===== src/rtl/fb_pixel_packer.sv =====
// ---------------------------------------------------------------------------
// fb_pixel_packer
//
// Packs single 12-bit pixels from a rasterizer into 48-bit words of a
// masked dual-port framebuffer BRAM.  Pixels that land in the same word
// are merged into a pending-word register and written once, with a
// per-lane write mask.  The pending word is written when a pixel for a
// different word arrives or when flush is asserted.  A clear request
// fills the whole buffer with one colour, one word per cycle.
//
// Ports
//   clk        single clock, rising edge
//   rst        synchronous active-high reset
//   px_valid   pixel request
//   px_ready   pixel accepted when px_valid && px_ready
//   px_idx     linear pixel index: word = idx[AW+1:2], lane = idx[1:0]
//   px_color   pixel colour
//   flush      write out the pending word
//   clr_start  start a full-buffer clear (priority over px_valid/flush)
//   clr_color  clear colour, sampled with clr_start
//   clr_done   one-cycle pulse alongside the last clear write
//   busy       clearing, or a pending word is held
//   err_oob    sticky: an out-of-range pixel was dropped
//   mem_cen    BRAM chip enable, active-low
//   mem_gwen   BRAM global write enable, 1 = write (never reads)
//   mem_wen    per-lane write mask, active-low
//   mem_addr   BRAM word address
//   mem_din    BRAM write data
// ---------------------------------------------------------------------------
module fb_pixel_packer #(
    parameter int ADDR_WIDTH  = 10,
    parameter int DATA_WIDTH  = 48,
    parameter int DEPTH_WORDS = 640
) (
    input  logic                  clk,
    input  logic                  rst,
    input  logic                  px_valid,
    output logic                  px_ready,
    input  logic [ADDR_WIDTH+1:0] px_idx,
    input  logic [11:0]           px_color,
    input  logic                  flush,
    input  logic                  clr_start,
    input  logic [11:0]           clr_color,
    output logic                  clr_done,
    output logic                  busy,
    output logic                  err_oob,
    output logic                  mem_cen,
    output logic                  mem_gwen,
    output logic [3:0]            mem_wen,
    output logic [ADDR_WIDTH-1:0] mem_addr,
    output logic [DATA_WIDTH-1:0] mem_din
);

    localparam int LANE_W = DATA_WIDTH / 4;
    localparam logic [ADDR_WIDTH:0] DEPTH_C = (ADDR_WIDTH+1)'(DEPTH_WORDS);
    localparam logic [ADDR_WIDTH:0] LAST_C  = (ADDR_WIDTH+1)'(DEPTH_WORDS - 1);

    typedef enum logic [0:0] {
        ST_RUN   = 1'b0,
        ST_CLEAR = 1'b1
    } state_t;

    state_t                r_state;
    state_t                w_stateNext;

    logic                  r_pendValid;
    logic [ADDR_WIDTH-1:0] r_pendAddr;
    logic [DATA_WIDTH-1:0] r_pendData;
    logic [3:0]            r_pendMask;

    logic [11:0]           r_clrColor;
    logic [ADDR_WIDTH:0]   r_clrCnt;

    logic                  r_memCen;
    logic [3:0]            r_memWen;
    logic [ADDR_WIDTH-1:0] r_memAddr;
    logic [DATA_WIDTH-1:0] r_memDin;
    logic                  r_clrDone;
    logic                  r_errOob;

    logic [ADDR_WIDTH-1:0] w_pxWord;
    logic [1:0]            w_pxLane;
    logic [3:0]            w_laneBit;
    logic [5:0]            w_laneBase;
    logic                  w_pxInRange;
    logic                  w_sameWord;

    assign w_pxWord    = px_idx[ADDR_WIDTH+1:2];
    assign w_pxLane    = px_idx[1:0];
    assign w_laneBit   = 4'b0001 << w_pxLane;
    assign w_laneBase  = 6'(w_pxLane) * 6'(LANE_W);
    assign w_pxInRange = {1'b0, w_pxWord} < DEPTH_C;
    assign w_sameWord  = r_pendValid && (r_pendAddr == w_pxWord);

    assign px_ready = (r_state == ST_RUN) && !flush && !clr_start;
    assign busy     = (r_state == ST_CLEAR) || r_pendValid;
    assign clr_done = r_clrDone;
    assign err_oob  = r_errOob;
    assign mem_cen  = r_memCen;
    assign mem_gwen = 1'b1;
    assign mem_wen  = r_memWen;
    assign mem_addr = r_memAddr;
    assign mem_din  = r_memDin;

    // State register.
    always_ff @(posedge clk) begin
        if (rst) begin
            r_state <= ST_RUN;
        end else begin
            r_state <= w_stateNext;
        end
    end

    // Next state.  CLEAR is left one cycle after the last clear write has
    // been registered, so px_ready stays low while that write is on the bus.
    always_comb begin
        w_stateNext = r_state;
        case (r_state)
            ST_RUN: begin
                if (clr_start) begin
                    w_stateNext = ST_CLEAR;
                end
            end
            ST_CLEAR: begin
                if (r_clrCnt == DEPTH_C) begin
                    w_stateNext = ST_RUN;
                end
            end
            default: w_stateNext = ST_RUN;
        endcase
    end

    // Pending-word datapath and registered BRAM port.  Every write is
    // registered here, so it appears on mem_* the cycle after the edge that
    // triggered it and lasts exactly one cycle.  When a pixel for a new word
    // displaces the pending one, the old contents are written while the new
    // pixel is loaded on the same edge.
    always_ff @(posedge clk) begin
        if (rst) begin
            r_pendValid <= 1'b0;
            r_pendAddr  <= '0;
            r_pendData  <= '0;
            r_pendMask  <= 4'h0;
            r_clrColor  <= 12'h000;
            r_clrCnt    <= '0;
            r_memCen    <= 1'b1;
            r_memWen    <= 4'hF;
            r_memAddr   <= '0;
            r_memDin    <= '0;
            r_clrDone   <= 1'b0;
            r_errOob    <= 1'b0;
        end else begin
            r_memCen  <= 1'b1;
            r_memWen  <= 4'hF;
            r_clrDone <= 1'b0;
            case (r_state)
                ST_RUN: begin
                    if (clr_start) begin
                        r_pendValid <= 1'b0;
                        r_clrColor  <= clr_color;
                        r_clrCnt    <= '0;
                    end else if (flush) begin
                        if (r_pendValid) begin
                            r_memCen    <= 1'b0;
                            r_memWen    <= ~r_pendMask;
                            r_memAddr   <= r_pendAddr;
                            r_memDin    <= r_pendData;
                            r_pendValid <= 1'b0;
                        end
                    end else if (px_valid) begin
                        if (!w_pxInRange) begin
                            r_errOob <= 1'b1;
                        end else begin
                            if (r_pendValid && !w_sameWord) begin
                                r_memCen  <= 1'b0;
                                r_memWen  <= ~r_pendMask;
                                r_memAddr <= r_pendAddr;
                                r_memDin  <= r_pendData;
                            end
                            if (w_sameWord) begin
                                r_pendMask <= r_pendMask | w_laneBit;
                            end else begin
                                r_pendMask <= w_laneBit;
                            end
                            r_pendValid <= 1'b1;
                            r_pendAddr  <= w_pxWord;
                            r_pendData[w_laneBase +: LANE_W] <= px_color;
                        end
                    end
                end
                ST_CLEAR: begin
                    if (r_clrCnt != DEPTH_C) begin
                        r_memCen  <= 1'b0;
                        r_memWen  <= 4'h0;
                        r_memAddr <= r_clrCnt[ADDR_WIDTH-1:0];
                        r_memDin  <= {4{r_clrColor}};
                        r_clrDone <= (r_clrCnt == LAST_C);
                        r_clrCnt  <= r_clrCnt + 1'b1;
                    end
                end
                default: begin
                    r_pendValid <= 1'b0;
                end
            endcase
        end
    end

endmodule


===== config.mk =====
export PLATFORM = ihp-sg13g2
export DESIGN_NAME = fb_pixel_packer
export DESIGN_NICKNAME = d
export VERILOG_FILES = /design/src/rtl/fb_pixel_packer.sv
export SDC_FILE = /design/constraint.sdc
export NUM_CORES = 1
export LEC_CHECK = 0
export BUFFER_PORTS_ARGS = -buffer_cell sg13g2_buf_2
export CAP_MARGIN = 20
export CELL_PAD_IN_SITES_DETAIL_PLACEMENT = 1
export CELL_PAD_IN_SITES_GLOBAL_PLACEMENT = 1
export CORE_ASPECT_RATIO = 1.4
export CORE_MARGIN = 20
export CORE_UTILIZATION = 47
export DETAILED_ROUTE_END_ITERATION = 7
export GPL_TIMING_DRIVEN = 0
export PLACE_DENSITY_LB_ADDON = 0.15
export SYNTH_ARGS = -nofsm -noshare
export SYNTH_HDL_FRONTEND = slang
export SYNTH_SLANG_ARGS = --single-unit

===== constraint.sdc =====
create_clock -name clk -period 1.8 [get_ports clk]
set_input_delay 0.18 -clock clk [delete_from_list [all_inputs] [get_ports clk]]
set_output_delay 0.18 -clock clk [all_outputs]
set_load 0.1 [all_outputs]

==> results of run 1 <==
[Yosys cell counts, types with 2 or more instances]
cell	n
nand3b_1	4
or2_1	8
buf_16	4
and3_1	52
nand2_1	201
nor4_1	4
nand4_1	4
dfrbpq_1	152
inv_1	8
nor2_2	30
nor3_2	34
mux2_1	12
nor2b_1	3
buf_1	35
nor2_1	65
a21oi_1	88
nand2b_1	3
xor2_1	11
o21ai_1	15
a21o_1	2
buf_8	11
buf_4	6
and2_1	3
nor3_1	35
buf_2	8
nand3_1	6
[worst reg2reg max path, stage by stage (launching register included)]
cell      delay [ns]
dfrbpq_1        0.17
buf_4           0.09
inv_2           0.08
nand3_1         0.16
or2_1           0.15
o21ai_1         0.14
buf_8           0.15
buf_16          0.10
buf_4           0.13
buf_16          0.09
buf_4           0.12
nor2_2          0.05
nor3_2          0.09
[state kept, by name, indices dropped and copies added, names as in the netlist, 4 cells and up]
register and cells:
mem_addr 10, mem_din 48, mem_wen 4, r_clrCnt 11
r_clrColor 12, r_pendAddr 10, r_pendData 48, r_pendMask 4
[timing repair]
| item | in CTS | in global routing |
|---|---|---|
| gates resized for setup | 4 | 7 |
| endpoints found under the hold margin | 10 | 1 |
| hold buffers | 10 | 1 |
| endpoints found under the setup margin | 21 | 29 |
| pin swaps | 1 | 2 |
| setup buffers | 1 | 3 |
[where the power goes]
group	switching (mW)	total, mW	internal, mW
Sequential	0.0551	4.82	4.77
Combinational	0.930	1.32	0.391
Clock	1.21	3.86	2.65
[worst max-delay path by stage]
stage / depth (start not counted) / end / from / slack, ns
floorplan: 10 / r_pendData[47] / r_state / 0.08
global placement: 8 / r_pendData[34] / px_idx[9] / 0.25
detailed placement: 12 / mem_din[37] / px_idx[9] / -0.33
CTS: 12 / r_clrCnt[8] / r_clrCnt[1] / 0.02
global route: 12 / mem_din[37] / r_state / 0.004
finish: 13 / mem_din[40] / px_idx[8] / 0.13
[cell families after synthesis]
| group | share of synthesized area [%] |
|---|---|
| AOI/OAI and AO/OA | 6.968 |
| xor gates and xnor gates | 1.146 |
| buffers and inverters | 6.499 |
| DFF | 53.45 |
| muxes | 1.563 |
| other | 0.05210 |
| and+or+nand+nor | 30.32 |
[area by class of cell]
type	count	share of cell area, %
plain buffers	64	4.706
clock buffers	49	8.283
clock inverters	8	0.2398
inverters	9	0.2797
multi-input cells	587	30.74
flip-flops and latches	152	41.00
tie cells	153	6.115
repair buffers	171	8.632
[metrics by stage]
| step | utilization (%) | worst slack [ns] | hold slack [ns] |
|---|---|---|---|
| detailed placement | 56.30 | -0.3267 | 0.2892 |
| global route | 62.53 | 0.003687 | 0.001498 |
| global placement | 55.05 | 0.2464 | 0.2854 |
| CTS | 62.30 | 0.01502 | 0.0002550 |
| finish | 62.53 | 0.1279 | 0.009898 |
| floorplan | - | 0.07903 | 0.2777 |
[per-layer routing]
metal | global-route usage [%] | up-vias | wire length, um
Metal3 | 14.05 | 180 | 13480
Metal1 | - | 3431 | -
Metal2 | 30.19 | 3161 | 20740
Metal4 | 0.5182 | 0 | 1538
Metal5 | 0 | - | 0
==> flow_metrics.env, run 1 <==
export IMPL_status="finished with violations"
export IMPL_violations="max-fanout violations"
export IMPL_gp_congestion=0.5159
export IMPL_min_to="r_clrColor[6]"
export IMPL_critical_path_arrival_ns=1.91
export IMPL_drt_pass1_iterations=5
export IMPL_peakVddDrop_v=0.008171
export IMPL_area_growth_pct=30.36
export IMPL_io_buffers=105
export IMPL_placed_cell_area_um2=16350
export IMPL_synth_top_cell_area_share_pct=53.45
export IMPL_grt_antenna_before_repair=0
export IMPL_layout_common_cells="201 x nand2_1, 153 x tiehi, 152 x dfrbpq_1, 117 x buf_2, 88 x a21oi_1"
export IMPL_antenna_cells=0
export IMPL_final_min_clock_period_ns=1.672
export IMPL_drive_gt1_share_pct=21.88
export IMPL_start_util_pct=47.97
export IMPL_start_kind="input pin"
export IMPL_cap_viol_max_count=0
export IMPL_reg2regPathDepth=12
export IMPL_hold_class="input pin to register"
export IMPL_worst_pin_slew_ns=0.3338
export IMPL_rrSetupSlack_ns=0.15
export IMPL_insertion_delay_ns=0.37
export IMPL_crit_required_ns=2.03
export IMPL_die_w_um=185.5
export IMPL_yosysTopAreaCell="dfrbpq_1"
export IMPL_ff_latch_area_um2=7446
export IMPL_fin_crit_sh_pct=92.89
export IMPL_tapCellCount=0
export IMPL_yosysSeqAreaShare_pct=53.45
export IMPL_fill_cells=1922
export IMPL_p_per_area_nw_per_um2=550.7
export IMPL_final_cell_count_no_fill=1193
export IMPL_htree_levels=5
export IMPL_wl_mm=35.76
export IMPL_cp_end_kind="register"
export IMPL_rr_startpoint="r_state"
export IMPL_grt_pass1_vias=6856
export IMPL_numCtsBuffers=49
export IMPL_syn_area_um2=13930
export IMPL_fin_tns_setup_ns=0
export IMPL_wl_per_cell_um=29.97
export IMPL_multi_input_area_um2=5583
export IMPL_dp_cells=1120
export IMPL_r2r_end="mem_din[37]"
export IMPL_slowest_stage="dlygate4sd3_1"
export IMPL_yosys_most_used_dff="dfrbpq_1"
export IMPL_crit_type="input pin to register"
export IMPL_grt_pass1_wl_mm=52.76
export IMPL_synthCells=813
export IMPL_dr_total_vias=6772
export IMPL_syn_avg_cell_area_um2=17.14
export IMPL_fin_area_um2=18160
export IMPL_clk_pin_slew_worst_paths_ns=0.03
export IMPL_drt_iter0_drc=365
export IMPL_max_stage_delay_ns=0.36
export IMPL_path_cells="dlygate4sd3_1 > buf_2 > xor2_1 > nor4_2 > and4_2 > o21ai_1 > buf_8 > buf_16 > buf_4 > buf_16 > buf_4 > nor2_2 > nor3_2"
export IMPL_hpwlAfterDp_mm=27.58
export IMPL_grt_max_degree=17
export IMPL_path_buf_inv=7
export IMPL_final_common_cell="nand2_1"
export IMPL_max_slew_margin_pct=86.69
export IMPL_fmax_ghz=0.5981
export IMPL_drv_fanout=1
export IMPL_yosys_warnings=1
export IMPL_fp_coreArea_um2=29040
export IMPL_cts_sinks=152
export IMPL_globalRoute_totalOverflow=0
export IMPL_io_pins=109
export IMPL_die_y_um=243.7
export IMPL_crit_fanout=8
export IMPL_hp_start="clr_color[6]"
export IMPL_root_buffer="buf_8"
export IMPL_crit_family="buffers and inverters"
export IMPL_finalSetupViolCount=0
export IMPL_rows=53
export IMPL_nets=1228
export IMPL_slew_viol_final=0
export IMPL_finalClockSkew_ns=0.01241
export IMPL_hold_depth=3
export IMPL_cts_max_path_buffers=3
export IMPL_ys_ff_latch=152
export IMPL_synth_cell_types=35
export IMPL_grt_use_total_pct=10.71
export IMPL_via_per_inst=5.676
export IMPL_grt_setup_unrepaired="no"
export IMPL_drc_errors=0
export IMPL_power_leakage_nw=672.4
export IMPL_hold_viol_final=0
export IMPL_dieArea_um2=45210
export IMPL_ys_top_cells_by_area="dfrbpq_1 53%, nand2_1 10%, a21oi_1 5.7%, and3_1 4.7%, nor3_2 4.0%"
export IMPL_power_mw=10.00
export IMPL_cts_tree="done"
export IMPL_ant_nets=0
Note: power is estimated with default switching activity, not from simulation.
==> inputs of run 2 (changes only) <==
--- a/config.mk
+++ b/config.mk
@@ -10,7 +10,6 @@
 export CELL_PAD_IN_SITES_DETAIL_PLACEMENT = 1
 export CELL_PAD_IN_SITES_GLOBAL_PLACEMENT = 1
 export CORE_ASPECT_RATIO = 1.4
-export CORE_MARGIN = 20
 export CORE_UTILIZATION = 47
 export DETAILED_ROUTE_END_ITERATION = 7
 export GPL_TIMING_DRIVEN = 0
==> run 2 against run 1 <==
  * Non-clock buffer count increased by 7
  * Combinational power about the same
  * Global-route usage increased by 0.75 points
  * Clock power about the same
  * Critical path type is now register to register
  * The flow still finishes with violations (max-fanout violations)
  * Sequential cell count unchanged
==> flow_metrics.env, run 2 (synthesized netlist as in run 1, its figures left out) <==
export IMPL_rr_startpoint="r_clrCnt[1]"
export IMPL_drc_errors=0
export IMPL_grt_pass1_vias=6986
export IMPL_hold_viol_final=0
export IMPL_fin_crit_sh_pct=94.76
export IMPL_wl_metal2_mm=22.32
export IMPL_cts_sinks=152
export IMPL_die_y_um=238.7
export IMPL_grt_pass1_wl_mm=54.67
export IMPL_peakVddDrop_v=0.01135
export IMPL_htree_levels=5
export IMPL_dr_total_vias=6865
export IMPL_start_kind="register"
export IMPL_cp_endpoint="r_clrCnt[8]"
export IMPL_worst_pin_slew_ns=0.3279
export IMPL_power_mw=10.04
export IMPL_cp_end_kind="register"
export IMPL_cap_viol_max_count=0
export IMPL_crit_cells=12
export IMPL_reg2regPathDepth=12
export IMPL_final_min_clock_period_ns=1.706
export IMPL_fill_cells=1925
export IMPL_area_growth_pct=31.27
export IMPL_antenna_cells=0
export IMPL_dp_cells=1120
export IMPL_wl_per_cell_um=30.73
export IMPL_path_cells="buf_8 > nor4_2 > nand4_1 > buf_2 > o21ai_1 > buf_4 > buf_2 > buf_8 > buf_2 > nor2_1 > nor3_1 > nor3_2"
export IMPL_globalRoute_totalOverflow=0
export IMPL_gp_congestion=0.5163
export IMPL_crit_family="buffers and inverters"
export IMPL_max_slew_margin_pct=86.92
export IMPL_final_util_pct=62.97
export IMPL_insertion_delay_ns=0.37
export IMPL_grt_antenna_before_repair=0
export IMPL_drive_gt1_share_pct=21.75
export IMPL_hold_class="input pin to register"
export IMPL_numCtsBuffers=49
export IMPL_crit_type="register to register"
export IMPL_cpMostUsedCell="buf_2"
export IMPL_final_common_cell="nand2_1"
export IMPL_hpwlAfterDp_mm=27.29
export IMPL_path_buf_inv=6
export IMPL_violations="max-fanout violations"
export IMPL_rrSetupSlack_ns=0.09
export IMPL_crit_required_ns=2.05
export IMPL_status="finished with violations"
export IMPL_tapCellCount=0
export IMPL_wl_mm=36.88
export IMPL_ant_nets=0
export IMPL_dieArea_um2=43090
export IMPL_r2r_end="r_clrCnt[8]"
export IMPL_holdWs_ns=0.02661
export IMPL_cts_tree="done"
export IMPL_timing_critical_path_from="r_clrCnt[1]"
export IMPL_io_pins=109
export IMPL_clk_pin_slew_worst_paths_ns=0.03
export IMPL_preCtsSetupSlack_ns=-0.3730
export IMPL_grt_setup_unrepaired="no"
export IMPL_max_stage_delay_ns=0.18
export IMPL_wl_metal4_mm=1.392
export IMPL_fmax_ghz=0.5863
export IMPL_drt_pass1_iterations=5
export IMPL_fp_coreArea_um2=29040
export IMPL_final_cell_count_no_fill=1200
export IMPL_finalSetupViolCount=0
export IMPL_wl_metal3_mm=13.17
export IMPL_power_leakage_nw=663.8
export IMPL_io_buffers=105
export IMPL_root_buffer="buf_8"
export IMPL_drt_iter0_drc=476
export IMPL_grt_use_total_pct=11.46
export IMPL_via_per_inst=5.721
export IMPL_nets=1235
export IMPL_grt_max_degree=17
export IMPL_drv_fanout=1
export IMPL_slew_viol_final=0
export IMPL_p_per_area_nw_per_um2=549.0
export IMPL_start_util_pct=47.97
export IMPL_cts_max_path_buffers=3
export IMPL_crit_fanout=8
export IMPL_rows=53
export IMPL_layout_common_cells="201 x nand2_1, 153 x tiehi, 152 x dfrbpq_1, 118 x buf_2, 88 x a21oi_1"
export IMPL_die_w_um=180.5
export IMPL_critical_path_arrival_ns=1.95
export IMPL_fin_ws_ns=0.09438
export IMPL_finalClockSkew_ns=0.007836
export IMPL_slowest_stage="dfrbpq_1"
run 2: worst min-delay path, stage by stage:
cell and delay, ns:
buf_2 0.08, o21ai_1 0.04, a21oi_1 0.05
run 2: worst min path at each step:
stage	start	endpoint	cells after the start
floorplan	r_clrColor[0]	r_clrColor[0]	2
global placement	r_pendData[24]	r_pendData[24]	2
detailed placement	r_pendData[21]	r_pendData[21]	2
CTS	px_idx[10]	r_pendAddr[8]	3
global route	px_idx[10]	r_pendAddr[8]	3
finish	px_idx[9]	r_pendAddr[7]	3
run 2: layout make-up:
class / instances / area (um2) / share of cell area, %
Tie cell: 153 / 1110 / 6.072
Clock buffer: 49 / 1504 / 8.225
Inverter: 9 / 50.80 / 0.2778
Sequential cell: 152 / 7446 / 40.72
Timing Repair Buffer: 178 / 1695 / 9.267
Buffer: 64 / 854.6 / 4.673
Clock inverter: 8 / 43.55 / 0.2381
Multi-Input combinational cell: 587 / 5583 / 30.53
run 2: per-stage QoR:
stage	cell area, um2	setup TNS, ns
after floorplan	15030	0
after global placement	15990	0
after detailed placement	16350	-4.174
after CTS	18250	0
after global routing	18290	0
final	18290	0
run 2: repair_timing:
action	CTS	global route
setup buffers	1	1
setup endpoints to repair	21	29
hold buffers	20	0
gates resized for setup	6	5
endpoints found under the hold margin	21	0
pin swaps	2	1
run 2: per-layer routing:
metal	global-route usage [%]	up-vias	share of wire, %
Metal5	0	-	0
Metal4	0.3830	0	3.8
Metal3	14.14	166	36
Metal2	33.75	3264	61
Metal1	-	3435	-
run 2: power by group:
part	switching [mW]	internal, mW
clock network	1.23	2.65
logic	0.938	0.400
registers	0.0552	4.77
==> inputs of run 3 (changes only) <==
--- a/config.mk
+++ b/config.mk
@@ -10,7 +10,7 @@
 export CELL_PAD_IN_SITES_DETAIL_PLACEMENT = 1
 export CELL_PAD_IN_SITES_GLOBAL_PLACEMENT = 1
 export CORE_ASPECT_RATIO = 1.4
-export CORE_UTILIZATION = 47
+export CORE_UTILIZATION = 50
 export DETAILED_ROUTE_END_ITERATION = 7
 export GPL_TIMING_DRIVEN = 0
 export PLACE_DENSITY_LB_ADDON = 0.15
==> constraint.sdc (replaced) <==
create_clock -name clk -period 2.1 [get_ports clk]
set_input_delay 0.21 -clock clk [delete_from_list [all_inputs] [get_ports clk]]
set_output_delay 0.21 -clock clk [all_outputs]
set_load 0.1 [all_outputs]
==> run 3 against run 2 <==
  * The flow still finishes with violations (max-fanout violations)
  * Critical endpoint is now mem_din[39]
  * Sequential cell count stayed put
  * Setup slack improved by 0.074 ns
  * Clock skew is 0.0015 ns lower
  * Count of clock-buffer cells in the layout did not move
  * Hold slack got worse by 0.0055 ns
==> flow_metrics.env, run 3 (synthesized netlist as in run 1, its figures left out) <==
export IMPL_status="finished with violations"
export IMPL_violations="max-fanout violations"
export IMPL_final_min_clock_period_ns=1.932
export IMPL_path_cells="xor2_1 > nor4_1 > and4_2 > o21ai_1 > buf_8 > buf_16 > buf_2 > buf_16 > buf_1 > nor2_2 > nor3_2"
export IMPL_cts_sinks=152
export IMPL_finalSetupViolCount=0
export IMPL_holdWs_ns=0.02112
export IMPL_start_kind="register"
export IMPL_fmax_ghz=0.5177
export IMPL_drt_pass1_iterations=5
export IMPL_io_buffers=105
export IMPL_tapCellCount=0
export IMPL_dieArea_um2=40940
export IMPL_gp_congestion=0.4976
export IMPL_layout_common_cells="201 x nand2_1, 153 x tiehi, 152 x dfrbpq_1, 114 x buf_2, 88 x a21oi_1"
export IMPL_cp_end_kind="register"
export IMPL_numCtsBuffers=49
export IMPL_hold_class="input pin to register"
export IMPL_area_growth_pct=28.65
export IMPL_fp_coreArea_um2=27110
export IMPL_max_stage_delay_ns=0.28
export IMPL_slew_viol_final=0
export IMPL_cts_tree="done"
export IMPL_crit_fanout=8
export IMPL_ant_nets=0
export IMPL_htree_levels=5
export IMPL_final_common_cell="nand2_1"
export IMPL_cap_viol_max_count=0
export IMPL_hold_viol_final=0
export IMPL_fin_tns_setup_ns=0
export IMPL_root_buffer="buf_8"
export IMPL_die_w_um=176.1
export IMPL_grt_max_degree=17
export IMPL_grt_pass1_vias=6951
export IMPL_crit_required_ns=2.34
export IMPL_grt_setup_unrepaired="no"
export IMPL_nets=1214
export IMPL_hpwlAfterDp_mm=27.30
export IMPL_cts_max_path_buffers=3
export IMPL_cpMostUsedCell="buf_16"
export IMPL_crit_type="register to register"
export IMPL_dr_total_vias=6845
export IMPL_rows=51
export IMPL_drt_iter0_drc=458
export IMPL_wl_mm=36.32
export IMPL_grt_pass1_wl_mm=53.62
export IMPL_drive_gt1_share_pct=21.46
export IMPL_crit_family="simple AND/OR/NAND/NOR gates"
export IMPL_peakVddDrop_v=0.005509
export IMPL_critical_path_arrival_ns=2.17
export IMPL_drv_fanout=1
export IMPL_antenna_cells=0
export IMPL_finalClockSkew_ns=0.006310
export IMPL_die_y_um=232.5
export IMPL_path_buf_inv=5
export IMPL_drc_errors=0
export IMPL_power_leakage_nw=562.6
export IMPL_grt_antenna_before_repair=0
export IMPL_grt_use_total_pct=11.99
export IMPL_worst_pin_slew_ns=0.3457
export IMPL_globalRoute_totalOverflow=0
export IMPL_clk_pin_slew_worst_paths_ns=0.03
export IMPL_wl_per_cell_um=30.80
export IMPL_via_per_inst=5.806
export IMPL_p_per_area_nw_per_um2=477.2
export IMPL_max_slew_margin_pct=86.21
export IMPL_fin_crit_sh_pct=91.98
export IMPL_insertion_delay_ns=0.37
export IMPL_start_util_pct=51.38
export IMPL_io_pins=109
export IMPL_slowest_stage="nor4_1"
run 3: cell types whose count changed in the layout (fill, tap and decap cells not counted), sizes merged:
cell,delta
buf,-2
dlygate4sd3,-19
run 3: worst paths after layout:
check | start | to | slack, ns | cells past startpoint
setup reg to reg | r_pendAddr[7] | mem_din[39] | 0.17 | 11
hold / removal | clr_color[9] | r_clrColor[9] | 0.02 | 3
setup / recovery | r_pendAddr[7] | mem_din[39] | 0.17 | 11
hold reg to reg | r_pendData[45] | r_pendData[45] | 0.30 | 2
run 3: layout make-up:
class / count / area, um2
timing repair buffer: 157 / 1341
clock inverter: 8 / 43.55
fill: 1761 / 9190
tie: 153 / 1110
inverter: 9 / 50.80
sequential: 152 / 7446
multi-input combinational: 587 / 5572
clock buffer: 49 / 1504
buffer: 64 / 854.6
run 3: what timing repair did:
action | CTS | global route
setup buffers | 0 | 0
hold buffers | 0 | 1
hold endpoints to repair | 0 | 1
setup endpoints to repair | 0 | 8
gates resized for setup | 0 | 1
run 3: routing by layer:
layer	share of wire (%)	routed length (um)	track usage (%)
Metal5	0	0	0
Metal4	5.4	1949	0.5546
Metal3	37	13440	15.58
Metal2	58	20930	33.87
run 3: per-stage QoR:
stage               instance area [um2]  std cells  utilization (%)  total power [mW]  setup slack (ns)
global route                      17920       1179            66.10             8.779           0.06496
finish                            17920       1179            66.10             8.553            0.1684
detailed placement                16350       1120            60.30             5.268          -0.03546
CTS                               17900       1177            66.01             8.560           0.08445
floorplan                         15030        965                -             4.967            0.3790
global placement                  15990       1070            58.96             5.216            0.5076
run 3: worst register-to-register path, stage by stage, from the launching register on:
cell	delay (ns)
dfrbpq_1	0.21
xor2_1	0.12
nor4_1	0.28
and4_2	0.28
o21ai_1	0.09
buf_8	0.13
buf_16	0.09
buf_2	0.15
buf_16	0.11
buf_1	0.19
nor2_2	0.10
nor3_2	0.05
run 3: report_power, final:
group          total [mW]  internal, mW  switching, mW
sequential           4.14          4.09         0.0508
clock                3.30          2.27           1.03
combinational        1.12         0.320          0.795
total                8.55          6.68           1.88
